==> src/rtl/result_vector_serializer.sv <==
// Result vector serializer: buffers matmul result vectors in a small circular FIFO
// and streams them one element per cycle over valid/ready, flagging dropped vectors.

package config_pkg;
    localparam int D   = 4;
    localparam int FpW = 16;
    typedef logic signed [FpW-1:0] fixed_point_t;
    typedef fixed_point_t [D-1:0] vector_t;
endpackage

module result_vector_serializer
    import config_pkg::*;
#(
    parameter int NumSlots = 2
) (
    input  logic                 clk_i,
    input  logic                 rst_i,
    input  vector_t              vec_i,
    input  logic                 vec_valid_i,
    output logic                 vec_ready_o,
    output fixed_point_t         elem_o,
    output logic [$clog2(D)-1:0] elem_idx_o,
    output logic                 elem_last_o,
    output logic                 elem_valid_o,
    input  logic                 elem_ready_i,
    output logic                 overflow_o,
    input  logic                 clear_overflow_i
);

    localparam int PtrW = (NumSlots > 1) ? $clog2(NumSlots) : 1;
    localparam int CntW = $clog2(NumSlots + 1);
    localparam int IdxW = $clog2(D);

    localparam logic [PtrW-1:0] LastSlot = PtrW'(NumSlots - 1);
    localparam logic [IdxW-1:0] LastIdx  = IdxW'(D - 1);
    localparam logic [CntW-1:0] FullCnt  = CntW'(NumSlots);
    localparam logic [CntW-1:0] OneCnt   = CntW'(1);

    typedef enum logic {
        EMPTY,
        STREAMING
    } state_e;

    state_e          state_q, state_d;
    vector_t         slots_q [NumSlots];
    vector_t         slots_d [NumSlots];
    logic [PtrW-1:0] wr_ptr_q, wr_ptr_d;
    logic [PtrW-1:0] rd_ptr_q, rd_ptr_d;
    logic [CntW-1:0] count_q, count_d;
    logic [IdxW-1:0] idx_q, idx_d;
    logic            overflow_q, overflow_d;

    logic full, pop, pop_last, accept, capture, drop;

    function automatic logic [PtrW-1:0] ptr_inc(input logic [PtrW-1:0] p);
        return (p == LastSlot) ? '0 : p + 1'b1;
    endfunction

    // Handshake and capture decode; a last-element pop frees a slot in the same cycle.
    always_comb begin
        full         = (count_q == FullCnt);
        elem_valid_o = (state_q == STREAMING);
        elem_o       = slots_q[rd_ptr_q][idx_q];
        elem_idx_o   = idx_q;
        elem_last_o  = elem_valid_o && (idx_q == LastIdx);
        pop          = elem_valid_o && elem_ready_i;
        pop_last     = pop && elem_last_o;
        accept       = !full || pop_last;
        capture      = vec_valid_i && accept;
        drop         = vec_valid_i && !accept;
        vec_ready_o  = accept;
        overflow_o   = overflow_q;
    end

    always_comb begin
        state_d    = state_q;
        slots_d    = slots_q;
        wr_ptr_d   = wr_ptr_q;
        rd_ptr_d   = rd_ptr_q;
        idx_d      = idx_q;
        overflow_d = overflow_q;

        if (pop) begin
            if (pop_last) begin
                idx_d    = '0;
                rd_ptr_d = ptr_inc(rd_ptr_q);
            end else begin
                idx_d = idx_q + 1'b1;
            end
        end

        if (capture) begin
            slots_d[wr_ptr_q] = vec_i;
            wr_ptr_d          = ptr_inc(wr_ptr_q);
        end

        count_d = count_q + CntW'(capture) - CntW'(pop_last);

        // Drop wins over a same-cycle clear so a loss is never hidden.
        if (drop) begin
            overflow_d = 1'b1;
        end else if (clear_overflow_i) begin
            overflow_d = 1'b0;
        end

        case (state_q)
            EMPTY: begin
                if (capture) state_d = STREAMING;
            end
            STREAMING: begin
                if (pop_last && !capture && (count_q == OneCnt)) state_d = EMPTY;
            end
            default: state_d = EMPTY;
        endcase
    end

    always_ff @(posedge clk_i or posedge rst_i) begin
        if (rst_i) begin
            state_q    <= EMPTY;
            wr_ptr_q   <= '0;
            rd_ptr_q   <= '0;
            count_q    <= '0;
            idx_q      <= '0;
            overflow_q <= 1'b0;
        end else begin
            state_q    <= state_d;
            wr_ptr_q   <= wr_ptr_d;
            rd_ptr_q   <= rd_ptr_d;
            count_q    <= count_d;
            idx_q      <= idx_d;
            overflow_q <= overflow_d;
        end
    end

    // Slot storage carries no reset; contents are only read while count is non-zero.
    always_ff @(posedge clk_i) begin
        slots_q <= slots_d;
    end

endmodule
==> config.mk <==
export PLATFORM = ihp-sg13g2
export DESIGN_NAME = result_vector_serializer
export DESIGN_NICKNAME = d
export VERILOG_FILES = /design/src/rtl/result_vector_serializer.sv
export SDC_FILE = /design/constraint.sdc
export NUM_CORES = 1
export LEC_CHECK = 0
export ABC_AREA = 1
export ABC_CLOCK_PERIOD_IN_PS = 3700
export BUFFER_PORTS_ARGS = -buffer_cell sg13g2_buf_2
export CORE_ASPECT_RATIO = 2
export CORE_MARGIN = 20
export CORE_UTILIZATION = 46
export DETAILED_ROUTE_END_ITERATION = 10
export MAX_ROUTING_LAYER = Metal4
export PLACE_DENSITY = 0.65
export SYNTH_ARGS = -nofsm -noshare
export SYNTH_HDL_FRONTEND = slang
export SYNTH_SLANG_ARGS = --single-unit
==> constraint.sdc <==
create_clock -name clk_i -period 3.7 [get_ports clk_i]
set_clock_uncertainty 0.15 [all_clocks]
set_input_delay 0.555 -clock clk_i [delete_from_list [all_inputs] [get_ports clk_i]]
set_output_delay 0.555 -clock clk_i [all_outputs]
set_load 0.05 [all_outputs]
==> impl_metrics.tcl, run 1 <==
set metrics [dict create \
    cts-root-buf "buf_8" \
    synth_warnings 1 \
    layout-drive-gt1-share 0.354 \
    gp_congestion 0.635 \
    cts_buffers 49 \
    dp_cells 1044 \
    clock.fmax_ghz 0.369 \
    antenna-diode-count 0 \
    hold_buffers 0 \
    postRouteAntennaNets 0 \
    layoutNonFillerInstCount 1101 \
    cp_max_fo 8 \
    clk_pin_slew_worst_paths_ps 20 \
    worst_setup_path_start_kind "flip-flop" \
    synthXorXnorAreaFrac 0.00414 \
    avgSynthCellArea_sq_um 17.4 \
    ctsResizeCount 0 \
    synth-compound-area-share 0.0463 \
    status "complete, but fails checks" \
    metal4_length_microns 924 \
    hold_path.class "flip-flop to flip-flop" \
    initial_core_util 0.472 \
    yosysTopAreaCellShare 0.475 \
    fill_cells 1686 \
    port_buffers 90 \
    via_per_inst 5.36 \
    insertion_delay_ps 360 \
    via_count 5896 \
    synth.most_common_cell "nand2_2" \
    syn_to_final_growth_pct 19.1 \
    tightest_slew_ps 316 \
    synth-simple-area-share 0.336 \
    grt_overflow 0 \
    dp_hpwl_microns 22100 \
    fin_nets 1164 \
    fin_setup_tns_ps 0 \
    hold-path-cell-count 2 \
    die_y_microns 287 \
    dr.pass1.iters 4 \
    worst_setup_path_end_kind "output port" \
    synthMuxAreaShare 0.0388 \
    arrival_ps 2000 \
    ys_top_cells_by_count "245 x nand2_2, 147 x nand3_1, 136 x dfrbpq_1" \
    yosysTopAreaCell "dfrbpq_1" \
    synthFlopType "dfrbpq_1" \
    slew_headroom 0.874 \
    cts_tree "done" \
    grt_pass1_wl_microns 43200 \
    synth_area_sq_mm 0.0140 \
    metal2Wirelength_microns 15900 \
    rsz0062_at_grt "false" \
    postCtsSetupBuffers 0 \
    hold_viol 0 \
    drcViolationCount 0 \
    synth_area_leaders "dfrbpq_1 48%, nand2_2 19%, nand3_1 9.5%, buf_16 4.5%, mux2_1 3.9%" \
    required_ps 2990 \
    min_period_over_period 0.732 \
    dieArea_sq_mm 0.0469 \
    fp.dieW_microns 163 \
    syn_inst 804 \
    violations "fanout limit" \
    cts.sinks 136 \
    grt_max_degree 17 \
    drv_fanout 1 \
    rows 64 \
    highest_layer "Metal4" \
    worstRegToRegCells 14 \
    seq_area_frac_synth 0.475 \
    taps 0 \
    drtIter0Drc 339 \
    critPathKind "flip-flop to output port" \
    io_pins 91 \
    clk_path_buf_depth 3 \
    finalWorstPathRequiredPeriod_ps 2710 \
    cap_violations 0 \
    htree_num_levels 5 \
    final-max-slew-violation-count 0 \
    p_leak_uw 0.922 \
    finalSetupViolCount 0 \
    wl_metal3_microns 11300 \
    antenna_found_initial 0 \
    max-vdd-ir-drop_v 0.0117 \
    synth_comb_area_leader "simple AND/OR/NAND/NOR gates" \
    routedWlPerCell_microns 25.6 \
    ys_ff_latch 136 \
    grt_pass1_vias 6314 \
    ys_types 20 \
    power_density_mw_per_mm2 462 \
    core_area_sq_mm 0.0297 \
    track_usage 0.116 \
    routed_wl_microns 28200 \
]
[report_power, final]
group          switching, uW  internal, uW
logic                   1640           981
registers                307          2950
clock network            549          1290
total                   2490          5220
[layout by cell type (no fill, tap or decap)]
| cell type | Yosys | routed |
|---|---|---|
| nand2b_1 | 49 | 49 |
| inv_1 | 27 | 35 |
| a22oi_1 | 18 | 18 |
| inv_4 | 2 | 2 |
| buf_16 | 14 | 16 |
| xnor2_1 | 4 | 4 |
| nand2_1 | 25 | 25 |
| o21ai_1 | 17 | 17 |
| nor2_2 | 1 | 1 |
| mux2_1 | 30 | 30 |
| nor2_1 | 7 | 7 |
| nand3_1 | 147 | 147 |
| a21oi_1 | 33 | 33 |
| buf_1 | 30 | 82 |
| nand2b_2 | 1 | 1 |
| tiehi | 1 | 128 |
| buf_8 | 15 | 33 |
| buf_2 | 2 | 92 |
| nand2_2 | 245 | 245 |
| dfrbpq_1 | 136 | 136 |
[worst paths after layout]
path	startpoint	endpoint	slack (ps)
worst min register to register	slots_q[13]	slots_q[13]	130
min in group asynchronous	rst_i	count_q[1]	430
max in group asynchronous	rst_i	elem_idx_o[1]	2950
worst max register to register	elem_idx_o[1]	slots_q[98]	1520
worst min-delay path	slots_q[13]	slots_q[13]	130
worst max-delay path	elem_idx_o[0]	elem_o[13]	990
[layer usage]
layer | vias to the layer above | GRT usage
Metal1 | 3201 | -
Metal3 | 119 | 0.120
Metal4 | 0 | 0
Metal5 | - | -
Metal2 | 2576 | 0.226
[through the flow]
stage,instance area [sq um],setup slack (ps),util,hold WS (ps),total power [uW]
after floorplan,14900,1850,-,115,5390
after global placement,15100,1290,0.509,125,5880
after detailed placement,15100,1230,0.509,128,5910
after CTS,16700,968,0.562,134,7760
after global routing,16700,823,0.562,142,8110
final,16700,991,0.562,133,7710
[kinds of logic after synthesis]
family	Yosys count
compound gates	68
xor+xnor	4
buf+inv	90
flops	136
mux	30
other cells	1
simple gates	475
[layout make-up]
type / instances / area (sq um) / share of cell area
clock buffers: 49 / 1500 / 0.0901
clock inverters: 8 / 43.5 / 0.00261
inverters: 29 / 169 / 0.0101
multi-input cells: 577 / 5950 / 0.357
flip-flops and latches: 136 / 6660 / 0.399
tie cells: 128 / 929 / 0.0557
repair buffers: 174 / 1430 / 0.0857
[worst max-delay path, cell delays in order, from the launching register on]
cell and delay [ps]:
dfrbpq_1 220, buf_1 230, inv_1 180, buf_1 160, buf_1 140, buf_1 170
a21oi_1 100, o21ai_1 80, a21oi_1 100, nand2b_1 100, buf_2 150
[sequential cells by signal, indices dropped and copies added (netlist names)]
| register | count |
|---|---|
| count_q | 2 |
| wr_ptr_q | 1 |
| elem_valid_o | 1 |
| overflow_o | 1 |
| slots_q | 128 |
| elem_idx_o | 2 |
| rd_ptr_q | 1 |
Note: power is estimated with default switching activity, not from simulation.
==> run 2, diff against run 1 <==
--- a/config.mk
+++ b/config.mk
@@ -6,7 +6,7 @@
 export NUM_CORES = 1
 export LEC_CHECK = 0
 export ABC_AREA = 1
-export ABC_CLOCK_PERIOD_IN_PS = 3700
+export ABC_CLOCK_PERIOD_IN_PS = 2740
 export BUFFER_PORTS_ARGS = -buffer_cell sg13g2_buf_2
 export CORE_ASPECT_RATIO = 2
 export CORE_MARGIN = 20
==> constraint.sdc (replaced) <==
create_clock -name clk_i -period 2.74 [get_ports clk_i]
set_clock_uncertainty 0.15 [all_clocks]
set_input_delay 0.411 -clock clk_i [delete_from_list [all_inputs] [get_ports clk_i]]
set_output_delay 0.411 -clock clk_i [all_outputs]
set_load 0.05 [all_outputs]
==> impl_metrics.tcl, run 2 (synthesis results as in run 1) <==
set metrics [dict create \
    status "complete, but fails checks" \
    violations "fanout limit" \
    clk_path_buf_depth 3 \
    drtIter0Drc 267 \
    ctsResizeCount 0 \
    critical_path_depth 9 \
    hold_slack_ps 81.9 \
    final_cell_mix "245 x nand2_2, 147 x nand3_1, 136 x dfrbpq_1" \
    worst_setup_path_start_kind "flip-flop" \
    power_density_mw_per_mm2 622 \
    fin_nets 1167 \
    clk_pin_slew_worst_paths_ps 30 \
    routedWlPerCell_microns 25.6 \
    dpl_cell_area_sq_mm 0.0152 \
    cp_top_family "buffers and inverters" \
    dp_hpwl_microns 22400 \
    fin_setup_tns_ps 0 \
    p_leak_uw 0.905 \
    layoutNonFillerInstCount 1104 \
    antenna-diode-count 0 \
    required_ps 2180 \
    dieArea_sq_mm 0.0469 \
    dp_cells 1047 \
    rows 64 \
    core_area_sq_mm 0.0297 \
    arrival_ps 1810 \
    grt_overflow 0 \
    fp.dieW_microns 163 \
    drv_fanout 1 \
    syn_to_final_growth_pct 19.3 \
    slew_headroom 0.888 \
    hold_buffers 0 \
    hold_viol 0 \
    drcViolationCount 0 \
    cts_tree "done" \
    hold_path.class "input pin to flip-flop" \
    initial_core_util 0.472 \
    crit_buf_inv 5 \
    hold-path-cell-count 3 \
    path_common_cell "buf_1" \
    cap_violations 0 \
    cp_slowest_cell "dfrbpq_1" \
    worst_setup_path_end_kind "output port" \
    port_buffers 90 \
    postCtsSetupBuffers 0 \
    critPathKind "flip-flop to output port" \
    rsz0062_at_grt "false" \
    antenna_found_initial 0 \
    fill_cells 1752 \
    cts_buffers 49 \
    clock.fmax_ghz 0.421 \
    min_period_over_period 0.866 \
    final_common_cell "nand2_2" \
    max-vdd-ir-drop_v 0.0176 \
    insertion_delay_ps 360 \
    track_usage 0.116 \
    gp_congestion 0.629 \
    finalSetupViolCount 0 \
    io_pins 91 \
    fin_area_sq_mm 0.0167 \
    finalPower_uw 10400 \
    die_y_microns 287 \
    layout-drive-gt1-share 0.354 \
    tightest_slew_ps 282 \
    finalWorstPathRequiredPeriod_ps 2370 \
    grt_pass1_wl_microns 43600 \
    cts-root-buf "buf_8" \
    htree_num_levels 5 \
    cp_max_fo 8 \
    grt_max_degree 17 \
    cts.sinks 136 \
    max_stage_delay_ps 260 \
    regMostFlops "slots_q" \
    via_count 5954 \
    dr.pass1.iters 4 \
    taps 0 \
    largest_register_ffs 128 \
    grt_pass1_vias 6367 \
    crit_chain "inv_1 > buf_1 > buf_1 > buf_1 > a21oi_1 > o21ai_1 > a21oi_1 > nand2b_1 > buf_2" \
    via_per_inst 5.39 \
    routed_wl_microns 28300 \
    worstRegToRegCells 12 \
    postRouteAntennaNets 0 \
    final-max-slew-violation-count 0 \
]
## run 2: cell types whose count changed in the layout (fill, tap and decap cells not counted), sizes merged
cell and delta:
buf +3
## run 2: report_power, final
part	internal, uW	switching (uW)
Sequential	3980	444
Combinational	1330	2180
Clock	1740	728
Total	7050	3350
## run 2: final timing paths
kind / start / to / slack (ps)
hold reg to reg: slots_q[95] / slots_q[95] / 130
setup / recovery: elem_idx_o[0] / elem_o[14] / 370
max in group asynchronous: rst_i / elem_idx_o[1] / 2090
setup reg to reg: elem_idx_o[1] / slots_q[40] / 850
min in group asynchronous: rst_i / wr_ptr_q / 330
hold / removal: vec_i[43] / slots_q[43] / 80
## run 2: stage by stage
step / setup slack (ps) / util
6_report: 367 / 0.563
3_3_place_gp: 715 / 0.510
3_5_place_dp: 709 / 0.510
5_1_grt: 165 / 0.563
4_1_cts: 304 / 0.563
2_1_floorplan: 1030 / -
## run 2: worst min-delay path, delay by kind of cell
family                 cells  cell delay [ps]
buffers and inverters      1               60
and+or+nand+nor            2               90
## run 2: routing by layer
metal | global-route usage | up-vias | wire length (microns)
Metal3 | 0.123 | 110 | 11700
Metal2 | 0.224 | 2623 | 15400
Metal1 | - | 3221 | -
Metal4 | 0 | 0 | 1180
Metal5 | - | - | 0
## run 2: cell type report
type                    count  area [sq um]  area share
tie cells                 128           929      0.0556
clock inverters             8          43.5     0.00260
multi-input cells         577          5950       0.356
clock buffers              49          1500      0.0900
inverters                  29           169      0.0101
repair buffers            177          1460      0.0872
flip-flops and latches    136          6660       0.398
==> run 3, diff against run 2 <==
--- a/config.mk
+++ b/config.mk
@@ -11,9 +11,11 @@
 export CORE_ASPECT_RATIO = 2
 export CORE_MARGIN = 20
 export CORE_UTILIZATION = 46
+export CTS_CLUSTER_DIAMETER = 60
 export DETAILED_ROUTE_END_ITERATION = 10
 export MAX_ROUTING_LAYER = Metal4
 export PLACE_DENSITY = 0.65
+export REMOVE_ABC_BUFFERS = 1
 export SYNTH_ARGS = -nofsm -noshare
 export SYNTH_HDL_FRONTEND = slang
 export SYNTH_SLANG_ARGS = --single-unit
==> impl_metrics.tcl, run 3 (synthesis results as in run 1) <==
set metrics [dict create \
    fin_util 0.563 \
    grt_max_degree 17 \
    via_per_inst 5.29 \
    dpl_cell_area_sq_mm 0.0152 \
    dp_cells 1050 \
    violations "fanout limit" \
    max-vdd-ir-drop_v 0.0101 \
    htree_num_levels 5 \
    finalSetupViolCount 0 \
    die_y_microns 287 \
    required_ps 2180 \
    largest_register_ffs 128 \
    drtIter0Drc 215 \
    final_cell_mix "245 x nand2_2, 147 x nand3_1, 136 x dfrbpq_1" \
    fin_area_sq_mm 0.0167 \
    track_usage 0.110 \
    hold_path.class "input pin to flip-flop" \
    worstReg2RegStart "elem_idx_o[0]" \
    antenna-diode-count 0 \
    tightest_slew_ps 307 \
    drcViolationCount 0 \
    insertion_delay_ps 370 \
    finalPower_uw 10300 \
    taps 0 \
    slew_headroom 0.878 \
    cts-root-buf "buf_8" \
    arrival_ps 1770 \
    final-max-slew-violation-count 0 \
    gp_congestion 0.623 \
    pre_cts_slack_ps 715 \
    fp.dieW_microns 163 \
    fill_cells 1687 \
    drv_fanout 1 \
    cts_buffers 49 \
    core_area_sq_mm 0.0297 \
    port_buffers 90 \
    startpoint "elem_idx_o[0]" \
    dr.pass1.iters 4 \
    grt_pass1_vias 6252 \
    worst_setup_path_start_kind "flip-flop" \
    routed_wl_microns 26700 \
    layoutNonFillerInstCount 1107 \
    postCtsSetupBuffers 0 \
    grt_util_metal4 0 \
    ctsResizeCount 0 \
    postRouteAntennaNets 0 \
    cts_tree "done" \
    regMostFlops "slots_q" \
    layout-drive-gt1-share 0.351 \
    power_density_mw_per_mm2 617 \
    min_period_over_period 0.849 \
    cap_violations 0 \
    worstRegToRegCells 12 \
    final_common_cell "nand2_2" \
    cp-endpoint "elem_o[4]" \
    fin_ws_ps 413 \
    metal3_usage 0.119 \
    via_count 5851 \
    rrSetupSlack_ps 850 \
    gr-usage-metal2 0.208 \
    routedWlPerCell_microns 24.1 \
    antenna_found_initial 0 \
    hold_buffers 0 \
    grt_overflow 0 \
    grt_pass1_wl_microns 41500 \
    rsz0062_at_grt "false" \
    clock.fmax_ghz 0.430 \
    status "complete, but fails checks" \
    rows 64 \
    dp_hpwl_microns 20800 \
    busiest_layer "Metal2" \
    cts.sinks 136 \
    clk_path_buf_depth 3 \
    finalWorstPathRequiredPeriod_ps 2330 \
    fin_nets 1170 \
    syn_to_final_growth_pct 19.4 \
    hold_viol 0 \
    p_leak_uw 0.915 \
    io_pins 91 \
    critPathKind "flip-flop to output port" \
    initial_core_util 0.472 \
    clk_pin_slew_worst_paths_ps 30 \
    worst_setup_path_end_kind "output port" \
    r2r_end "slots_q[48]" \
    dieArea_sq_mm 0.0469 \
    cp_max_fo 8 \
]
## run 3: cell count changes in the layout (fill, tap and decap cells not counted), sizes merged
cell / before / now
buf: 226 / 229
## run 3: area by class of cell
class / instances / area (sq um) / area share
timing repair buffer: 180 / 1480 / 0.0882
multi-input combinational: 577 / 5950 / 0.356
tie: 128 / 929 / 0.0555
clock inverter: 8 / 43.5 / 0.00260
sequential: 136 / 6660 / 0.398
clock buffer: 49 / 1500 / 0.0899
inverter: 29 / 169 / 0.0101
## run 3: worst max-delay path: stages, from the launching register on
cell and delay (ps):
dfrbpq_1 310, nand2_2 140, inv_4 80, buf_1 180, buf_1 260, a22oi_1 120
nor2_1 80, nor2_1 50, nand2b_1 40, buf_2 140
## run 3: report_power, final
group / total [uW] / switching [uW] / internal (uW)
clock network: 2470 / 732 / 1740
registers: 4390 / 408 / 3980
logic: 3480 / 2140 / 1340
## run 3: per-layer routing
layer	share of wire	routed length [microns]
Metal5	0	0
Metal4	0.014	385
Metal3	0.42	11300
Metal2	0.56	15000
## run 3: worst min-delay path by stage
stage                            start            to  depth (start not counted)
after floorplan           slots_q[124]  slots_q[124]                          2
after global placement     slots_q[85]   slots_q[85]                          2
after detailed placement   slots_q[67]   slots_q[67]                          2
after CTS                    vec_i[61]  slots_q[125]                          3
after global routing         vec_i[33]   slots_q[97]                          3
final                        vec_i[61]  slots_q[125]                          3
## run 3: stage by stage
| stage | setup TNS (ps) | hold slack [ps] |
|---|---|---|
| 5_1_grt | 0 | 44.9 |
| 3_5_place_dp | 0 | 128 |
| 2_1_floorplan | -24090 | 115 |
| 3_3_place_gp | 0 | 126 |
| 6_report | 0 | 73.9 |
| 4_1_cts | 0 | 53.6 |
